**config.mk**
```make
export PLATFORM = asap7
export DESIGN_NAME = bcd_digit_entry_flat
export DESIGN_NICKNAME = d
export VERILOG_FILES = /design/src/rtl/bcd_digit_entry_if.sv /design/src/rtl/bcd_digit_entry.sv /design/src/flat_wrapper.sv
export SDC_FILE = /design/constraint.sdc
export NUM_CORES = 1
export LEC_CHECK = 0
export ABC_CLOCK_PERIOD_IN_PS = 1600
export BUFFER_PORTS_ARGS = -buffer_cell BUFx4_ASAP7_75t_R
export CAP_MARGIN = 20
export CORE_MARGIN = 1
export CORE_UTILIZATION = 62
export CORNER = WC
export CTS_CLUSTER_DIAMETER = 10
export CTS_CLUSTER_SIZE = 30
export DETAILED_ROUTE_END_ITERATION = 8
export HOLD_SLACK_MARGIN = 3.0
export PLACE_DENSITY = 0.86
export SLEW_MARGIN = 10
export SYNTH_ARGS = -nofsm -noshare
export SYNTH_HDL_FRONTEND = slang
export SYNTH_SLANG_ARGS = --single-unit
```
**constraint.sdc**
```tcl
# times in ps, capacitances in fF
create_clock -name clk -period 1600 [get_ports clk]
set_input_delay 320 -clock clk [delete_from_list [all_inputs] [get_ports clk]]
set_output_delay 320 -clock clk [all_outputs]
set_load 5 [all_outputs]
```
**src/rtl/bcd_digit_entry_if.sv**
```systemverilog
// Keypad-side bundle for the decimal digit entry block: digit/command
// strobes toward the block, committed value and status back out.
interface bcd_digit_entry_if #(
    parameter int OUT_W = 7
);
    logic [3:0]       digit_in;
    logic             digit_valid;
    logic             enter;
    logic             clear;
    logic [OUT_W-1:0] value_out;
    logic             value_valid;
    logic [3:0]       digit_count;
    logic             full;
    logic             err;

    // Front end (keypad scanner or testbench) drives the strobes.
    modport master (
        output digit_in, digit_valid, enter, clear,
        input  value_out, value_valid, digit_count, full, err
    );

    // Entry block consumes strobes and reports the committed value.
    modport slave (
        input  digit_in, digit_valid, enter, clear,
        output value_out, value_valid, digit_count, full, err
    );
endinterface

```
**src/rtl/bcd_digit_entry.sv**
```systemverilog
// Sequential decimal-to-binary entry: BCD digits arrive MSD first, are
// folded into a binary accumulator (acc*10 + digit) and committed to
// value_out on enter. Invalid digits latch a sticky error that only
// clear removes.
module bcd_digit_entry #(
    parameter int OUT_W      = 7,
    parameter int MAX_DIGITS = 2
) (
    input logic             clk,
    input logic             rst_n,
    bcd_digit_entry_if.slave bus
);

    function automatic logic [63:0] pow10(input int n);
        logic [63:0] p;
        p = 64'd1;
        for (int k = 0; k < n; k++) p = p * 64'd10;
        return p;
    endfunction

    // The accumulator must hold the largest MAX_DIGITS-digit number.
    generate
        if (MAX_DIGITS < 1 || MAX_DIGITS > 15) begin : g_bad_digits
            $error("bcd_digit_entry: MAX_DIGITS must be in 1..15");
        end
        if (OUT_W < 64) begin : g_width_chk
            if ((64'd1 << OUT_W) <= (pow10(MAX_DIGITS) - 64'd1)) begin : g_bad_width
                $error("bcd_digit_entry: OUT_W too narrow for MAX_DIGITS");
            end
        end
    endgenerate

    typedef enum logic [1:0] {
        EMPTY = 2'd0,
        ENTRY = 2'd1,
        HOLD  = 2'd2,
        ERROR = 2'd3
    } state_t;

    localparam logic [3:0] MAX_CNT = 4'(MAX_DIGITS);

    state_t           r_state,       w_state_next;
    logic [OUT_W-1:0] r_acc,         w_acc_next;
    logic [OUT_W-1:0] r_value_out,   w_value_out_next;
    logic             r_value_valid, w_value_valid_next;
    logic [3:0]       r_digit_count, w_digit_count_next;
    logic             r_err,         w_err_next;

    logic             w_full;
    logic             w_digit_ok;
    logic [OUT_W-1:0] w_acc_times10_plus;

    assign w_full     = (r_digit_count == MAX_CNT);
    assign w_digit_ok = (bus.digit_in <= 4'd9);
    // Shift-add multiply by ten; width sizing guarantees no overflow.
    assign w_acc_times10_plus = (r_acc << 3) + (r_acc << 1) + OUT_W'(bus.digit_in);

    // State and datapath registers, cleared asynchronously by rst_n.
    always_ff @(posedge clk or negedge rst_n) begin
        if (!rst_n) begin
            r_state       <= EMPTY;
            r_acc         <= '0;
            r_value_out   <= '0;
            r_value_valid <= 1'b0;
            r_digit_count <= 4'd0;
            r_err         <= 1'b0;
        end else begin
            r_state       <= w_state_next;
            r_acc         <= w_acc_next;
            r_value_out   <= w_value_out_next;
            r_value_valid <= w_value_valid_next;
            r_digit_count <= w_digit_count_next;
            r_err         <= w_err_next;
        end
    end

    // Next-state decode; clear beats enter beats digit_valid, and a
    // higher-priority strobe swallows the lower ones in the same cycle.
    always_comb begin
        w_state_next       = r_state;
        w_acc_next         = r_acc;
        w_value_out_next   = r_value_out;
        w_value_valid_next = r_value_valid;
        w_digit_count_next = r_digit_count;
        w_err_next         = r_err;

        if (bus.clear) begin
            w_state_next       = EMPTY;
            w_acc_next         = '0;
            w_value_out_next   = '0;
            w_value_valid_next = 1'b0;
            w_digit_count_next = 4'd0;
            w_err_next         = 1'b0;
        end else if (bus.enter) begin
            if (r_state == ENTRY) begin
                w_state_next       = HOLD;
                w_value_out_next   = r_acc;
                w_value_valid_next = 1'b1;
                w_acc_next         = '0;
                w_digit_count_next = 4'd0;
            end
        end else if (bus.digit_valid && (r_state != ERROR)) begin
            if (!w_digit_ok) begin
                w_state_next       = ERROR;
                w_err_next         = 1'b1;
                w_value_valid_next = 1'b0;
                w_acc_next         = '0;
                w_digit_count_next = 4'd0;
            end else begin
                case (r_state)
                    EMPTY, HOLD: begin
                        // First digit of a new entry; old value_out stays visible.
                        w_state_next       = ENTRY;
                        w_acc_next         = OUT_W'(bus.digit_in);
                        w_digit_count_next = 4'd1;
                        w_value_valid_next = 1'b0;
                    end
                    ENTRY: begin
                        // Digits beyond MAX_DIGITS are silently dropped.
                        if (!w_full) begin
                            w_acc_next         = w_acc_times10_plus;
                            w_digit_count_next = r_digit_count + 4'd1;
                        end
                    end
                    default: ;
                endcase
            end
        end
    end

    assign bus.value_out   = r_value_out;
    assign bus.value_valid = r_value_valid;
    assign bus.digit_count = r_digit_count;
    assign bus.full        = w_full;
    assign bus.err         = r_err;

endmodule

```
**src/flat_wrapper.sv**
```systemverilog
// flat-port wrapper written by rule: the top's interface ports become plain ports
module bcd_digit_entry_flat 
#(
    parameter int OUT_W      = 7,
    parameter int MAX_DIGITS = 2
)
  (clk, rst_n, bus_digit_in, bus_digit_valid, bus_enter, bus_clear, bus_value_out, bus_value_valid, bus_digit_count, bus_full, bus_err);
  bcd_digit_entry_if #(.OUT_W(OUT_W)) bus_i ();
  input logic clk;
  input logic rst_n;
  input wire logic [$bits(bus_i.digit_in)-1:0] bus_digit_in;
  input wire logic [$bits(bus_i.digit_valid)-1:0] bus_digit_valid;
  input wire logic [$bits(bus_i.enter)-1:0] bus_enter;
  input wire logic [$bits(bus_i.clear)-1:0] bus_clear;
  output wire logic [$bits(bus_i.value_out)-1:0] bus_value_out;
  output wire logic [$bits(bus_i.value_valid)-1:0] bus_value_valid;
  output wire logic [$bits(bus_i.digit_count)-1:0] bus_digit_count;
  output wire logic [$bits(bus_i.full)-1:0] bus_full;
  output wire logic [$bits(bus_i.err)-1:0] bus_err;
  assign bus_i.digit_in = bus_digit_in;
  assign bus_i.digit_valid = bus_digit_valid;
  assign bus_i.enter = bus_enter;
  assign bus_i.clear = bus_clear;
  assign bus_value_out = bus_i.value_out;
  assign bus_value_valid = bus_i.value_valid;
  assign bus_digit_count = bus_i.digit_count;
  assign bus_full = bus_i.full;
  assign bus_err = bus_i.err;
  bcd_digit_entry #(.OUT_W(OUT_W), .MAX_DIGITS(MAX_DIGITS)) u_core (.clk(clk), .rst_n(rst_n), .bus(bus_i));
endmodule
```
==> results.cfg, run 1 <==
[status]
run_status = completed

[yosys]
synthArstFlopShare_pct = 100
ys_top_cells_by_count = 22 x DFFASRHQNx1, 21 x INVx1, 14 x OAI22x1
yosysMostFrequentCell = DFFASRHQNx1
yosys_warnings = 1
mappedNetlistArea_um2 = 21.8
ys.flop_type = DFFASRHQNx1
syn_avg_cell_area_um2 = 0.144
synthCells = 151
synth.largest_area_cell = DFFASRHQNx1
synth_top_cells_by_area = DFFASRHQNx1 38%, OAI22x1 9.4%, XNOR2x2 5.2%
ys_types = 37
synth_top_area_share_pct = 38.3
ys_ff_latch = 22
yosysSeqAreaShare_pct = 38.3

[floorplan]
io-pin-count = 23
die_h_um = 7.93
rows = 21
core_um2 = 33.4
initial_core_util_pct = 65.2
die_w_um = 7.93
die_area_um2 = 62.8

[placed_design]
gp_congestion = 0.489
port_buffers = 22
dp_hpwl_um = 299
pre_cts_slack_ps = 723

[setup_path]
rr_worst_depth = 8
start_kind = primary input
worst-path-max-fanout = 6
rr_endpoint = u_core.r_acc[5]
cp-end-kind = flop
rr_startpoint = u_core.r_acc[0]
arrival_ps = 836
rrSetupSlack_ps = 943
worst-setup-path-type = in2reg
crit_required_ps = 1638

[sta]
fin_crit_sh_pct = 49.9
worst_pin_slew_ps = 182
fin_tns_setup_ps = 0
relSlewSlack_pct = 43.1
setup_viol = 0
hold_violations = 0
fmax_mhz = 1250
fin_ws_ps = 802
finalMaxSlewViolations = 0
period_minus_slack_ps = 798
skew_ps = 7.29
rsz0062_at_grt = false

[routing]
wl_per_cell_um = 1.60
m3_length_um = 197
m4_length_um = 41
m2Wirelength_um = 124
antenna_left = 0
first_pass_iters = 3
drt_wl_total_um = 371
drt-initial-drc-count = 30
viasPerCell = 6.44
drc = 0
vias = 1495

[pwr]
p_leak_nw = 292
ir_drop_uv = 719
cellPowerDensity_nw_per_um2 = 833

[clock_network]
cts_max_path_buffers = 2
cts-root-buf = BUFx2
clk_latency_ps = 71
cts_inserted_buffers = 3
cts_hold_buf = 0
clkTransAtPathRegs_ps = 56
cts_setup_buffers = 0
cts_tree = done
cts_sinks = 22
cts-resized-gates = 0
htree_levels = 1

[final_layout]
areaGrowthSynthToFinish_pct = 18.5
nets = 202
drive_gt1_share_pct = 33.2
diodes = 0

[job]
maxCapViolations = 0

[grt]
grt_max_degree = 23
track_usage_pct = 7.97
grt_pass1_vias = 1428
grt_pass1_wl_um = 628
grt_overflow = 0

[min_path]
min_from = u_core.bus.value_valid
hold_class = reg2reg
worstHoldEndpoint = u_core.bus.value_valid
hold_depth = 1
[worst max-delay path by stage]
stage | start | endpoint | slack [ps] | cells after the start
floorplan | bus_digit_in[3] | u_core.r_acc[5] | 802 | 9
global placement | bus_digit_in[3] | u_core.r_acc[5] | 747 | 10
detailed placement | bus_digit_in[3] | u_core.r_acc[5] | 723 | 10
CTS | bus_digit_in[3] | u_core.r_acc[5] | 804 | 10
global route | bus_digit_in[3] | u_core.r_acc[5] | 785 | 10
finish | bus_digit_in[3] | u_core.r_acc[5] | 802 | 10
[critical path, cell delays in order]
cell     delay (ps)
BUFx4            37
INVx1            25
FAx1            112
INVx1            34
FAx1             85
INVx1            39
OR4x1            63
OA211x2          62
XNOR2x1          35
OAI22x1          22
[state kept, by name, summed over array words and instances (netlist names)]
signal	flops
u_core.r_acc	7
u_core.bus.digit_count	4
u_core.r_state	2
u_core.bus.value_valid	1
u_core.bus.value_out	7
u_core.bus.err	1
[layout by cell type (no fill, tap or decap), drive strengths merged]
cell       count
AO22           1
NOR3           1
AND3           4
NAND2          5
AND5           1
XOR2           2
AO21          10
OA21           6
XNOR2          8
MAJ            2
AO31           1
DFFASRHQN     22
OR4            4
OAI21          5
FA             2
OR2            4
AOI21          2
BUF           26
OR3            7
OAI22         14
NOR2           5
OA211          2
AO211          1
AND4           2
OA31           1
AND2           3
INV           27
TIEHI         22
[cells by family after synthesis]
| group | after synthesis | share of synthesized area (%) |
|---|---|---|
| AND/OR/NAND/NOR | 36 | 16.3 |
| flip-flops | 22 | 38.3 |
| other | 1 | 0.201 |
| XOR/XNOR | 10 | 7.43 |
| adder cells (fa/ha/maj) | 4 | 3.08 |
| buffers and inverters | 35 | 9.85 |
| AO/OA/AOI/OAI | 43 | 24.8 |
[cell type report]
| type | instances | area, um2 |
|---|---|---|
| inverters | 27 | 1.39 |
| repair buffers | 22 | 2.25 |
| tie cells | 22 | 0.962 |
| clock buffers | 4 | 0.394 |
| flip-flops and latches | 22 | 8.34 |
| multi-input cells | 93 | 11.2 |
| fillers | 155 | 7.58 |
| well taps | 42 | 1.22 |
[metrics by stage]
stage	hold slack, ps	power, W	cell area, um2	instances	utilization [%]
floorplan	79.7	0.0000136	22.7	172	-
global placement	82.9	0.0000146	25.4	228	76.1
detailed placement	84.3	0.0000148	25.4	228	76.1
CTS	82.7	0.0000215	25.8	232	77.3
global route	85.7	0.0000222	25.8	232	77.3
finish	81.9	0.0000215	25.8	232	77.3
[power by group]
group          internal (W)   total [W]  switching (W)
Clock            0.00000316  0.00000694     0.00000378
Combinational    0.00000251  0.00000604     0.00000328
Sequential       0.00000775  0.00000851    0.000000714
Total             0.0000134   0.0000215     0.00000777
[metal layers]
layer  track usage, %  part of all wire [%]
M2               17.0                    33
M3               17.5                    53
M6                  0                     0
M7                  0                     0
M4               2.48                    11
M5               1.57                   2.2
(Power assumes the default switching activity.)
==> run 2, diff against run 1 <==
--- a/config.mk
+++ b/config.mk
@@ -5,17 +5,18 @@
 export SDC_FILE = /design/constraint.sdc
 export NUM_CORES = 1
 export LEC_CHECK = 0
-export ABC_CLOCK_PERIOD_IN_PS = 1600
+export ABC_AREA = 1
+export ABC_CLOCK_PERIOD_IN_PS = 800
 export BUFFER_PORTS_ARGS = -buffer_cell BUFx4_ASAP7_75t_R
 export CAP_MARGIN = 20
 export CORE_MARGIN = 1
-export CORE_UTILIZATION = 62
+export CORE_UTILIZATION = 57
 export CORNER = WC
 export CTS_CLUSTER_DIAMETER = 10
 export CTS_CLUSTER_SIZE = 30
 export DETAILED_ROUTE_END_ITERATION = 8
 export HOLD_SLACK_MARGIN = 3.0
-export PLACE_DENSITY = 0.86
+export PLACE_DENSITY = 0.81
 export SLEW_MARGIN = 10
 export SYNTH_ARGS = -nofsm -noshare
 export SYNTH_HDL_FRONTEND = slang
==> constraint.sdc (replaced) <==
# times in ps, capacitances in fF
create_clock -name clk -period 800 [get_ports clk]
set_input_delay 160 -clock clk [delete_from_list [all_inputs] [get_ports clk]]
set_output_delay 160 -clock clk [all_outputs]
set_load 5 [all_outputs]
==> results.cfg, run 2 <==
[final_layout]
layout.cells.non_filler = 236
multiInputGateArea_um2 = 10.1
areaGrowthSynthToFinish_pct = 17.9
final_cell_mix = 31 x INVx1, 22 x BUFx4, 22 x DFFASRHQNx1, 22 x TIEHIx1, 13 x NOR2x1
seqCellArea_um2 = 8.34
fillers = 194
fin_area_um2 = 24.8
final_common_cell = INVx1
diodes = 0
nets = 204
drive_gt1_share_pct = 29.2

[yosys]
ys_types = 29
synth_top_area_share_pct = 39.6
ys.flop_type = DFFASRHQNx1
mappedNetlistArea_um2 = 21.0
yosysSeqAreaShare_pct = 39.6
synthArstFlopShare_pct = 100
synth_top_cells_by_area = DFFASRHQNx1 40%, INVx1 6.4%, NOR2x1 5.4%
synthCells = 156
ys_ff_latch = 22
yosys_warnings = 1
syn_avg_cell_area_um2 = 0.135
yosysMostFrequentCell = INVx1
ys_top_cells_by_count = 31 x INVx1, 22 x DFFASRHQNx1, 13 x NOR2x1
synth.largest_area_cell = DFFASRHQNx1

[clock_network]
cts_inserted_buffers = 3
cts-resized-gates = 0
htree_levels = 1
cts_setup_buffers = 0
cts_tree = done
clkTransAtPathRegs_ps = 59
clk_latency_ps = 71
cts_hold_buf = 0
cts_max_path_buffers = 2
cts_sinks = 22
cts-root-buf = BUFx2

[sta]
setup_viol = 0
rsz0062_at_grt = false
skew_ps = 6.13
hold_violations = 0
period_minus_slack_ps = 540
fin_crit_sh_pct = 67.5
fmax_mhz = 1850
fin_tns_setup_ps = 0
worst_pin_slew_ps = 144
finalMaxSlewViolations = 0
relSlewSlack_pct = 55.0

[pwr]
intPower_w = 0.0000285
share_seq_of_total_power_pct = 38.0
cellPowerDensity_nw_per_um2 = 1870
pwr-share-comb_pct = 31.7
p_leak_nw = 267
ir_drop_uv = 648
pwr-share-clk_pct = 30.4
p_switching_w = 0.0000176
p_sw_share_pct = 38.0
p_total_w = 0.0000464

[routing]
antenna_left = 0
viasPerCell = 5.92
m4_length_um = 22
routed.top_layer = M5
first_pass_iters = 3
drc = 0
drt-initial-drc-count = 30
vias = 1397
drt_wl_total_um = 353
m3_length_um = 189
m2Wirelength_um = 120
wl_per_cell_um = 1.50

[floorplan]
rows = 22
die_w_um = 8.08
die_area_um2 = 65.2
die_h_um = 8.08
io-pin-count = 23
initial_core_util_pct = 58.6
core_um2 = 35.9

[placed_design]
gp_congestion = 0.468
placed_cells_incl_taps = 232
dp_hpwl_um = 282
place_area_um2 = 24.4
port_buffers = 22

[setup_path]
startpoint = u_core.bus.digit_count[0]
cp_cell_sequence = INVx2 -> OR4x2 -> INVx1 -> BUFx4
arrival_ps = 380
cpPeakStageDelay_ps = 135
cp-end-kind = primary output
rr_worst_depth = 8
rr_startpoint = u_core.r_acc[2]
critical_path.slowest_cell = DFFASRHQNx1
start_kind = flop
crit_required_ps = 640
worst-setup-path-type = reg2out
worst-path-max-fanout = 6

[grt]
track_usage_pct = 6.95
grt_max_degree = 23
grt_pass1_wl_um = 596
grt_pass1_vias = 1404
grt_overflow = 0

[status]
run_status = completed

[min_path]
hold_class = reg2reg
min_from = u_core.r_state[1]
hold_depth = 1

[job]
maxCapViolations = 0
[run 2: critical path, delay by kind of cell, from the launching register on]
kind	cells	cell delay (ps)
buffers and inverters	3	99
flip-flops	1	135
AND/OR/NAND/NOR	1	73
[run 2: kinds of logic (layout without fill, tap and decap cells)]
logic type,count (synthesis),count (layout),synth area share [%]
compound gates,39,39,20.5
fa+ha+maj,4,4,3.19
flops,22,22,39.6
buf+inv,45,60,12.3
simple gates,35,35,16.5
other cells,1,22,0.208
xor+xnor,10,10,7.62
[run 2: cell type report]
class | count | area share [%]
clock buffers | 4 | 1.59
inverters | 34 | 6.17
multi-input cells | 88 | 40.5
flip-flops and latches | 22 | 33.6
well taps | 44 | 5.17
tie cells | 22 | 3.88
repair buffers | 22 | 9.05
[run 2: worst paths after layout]
kind / endpoint / slack, ps
min in group asynchronous: u_core.r_acc[5] / 88
worst max register to register: u_core.r_acc[6] / 302
worst min register to register: u_core.r_state[1] / 87
worst max-delay path: bus_full / 260
max in group asynchronous: u_core.bus.value_out[3] / 679
worst min-delay path: u_core.r_state[1] / 87
[run 2: per-layer routing]
layer / track usage (%) / up-vias
M6: 0 / 0
M3: 14.9 / 74
M7: 0 / -
M1: - / 537
M2: 13.9 / 766
M5: 3.17 / 0
M4: 1.83 / 20
[run 2: stage by stage]
step | hold slack [ps] | util (%) | setup WS [ps]
finish | 87.3 | 69.1 | 260
global route | 86.8 | 69.1 | 248
CTS | 87.3 | 69.1 | 260
detailed placement | 88.9 | 68.0 | 218
global placement | 87.4 | 68.0 | 236
floorplan | 84.5 | - | 286
[run 2: power by group through the flow]
stage                     clock network [W]  registers, W   logic, W
after floorplan                           0     0.0000177  0.0000127
after global placement                    0     0.0000181  0.0000145
after detailed placement                  0     0.0000182  0.0000146
after CTS                         0.0000142     0.0000176  0.0000147
after global routing              0.0000148     0.0000177  0.0000154
final                             0.0000141     0.0000176  0.0000147
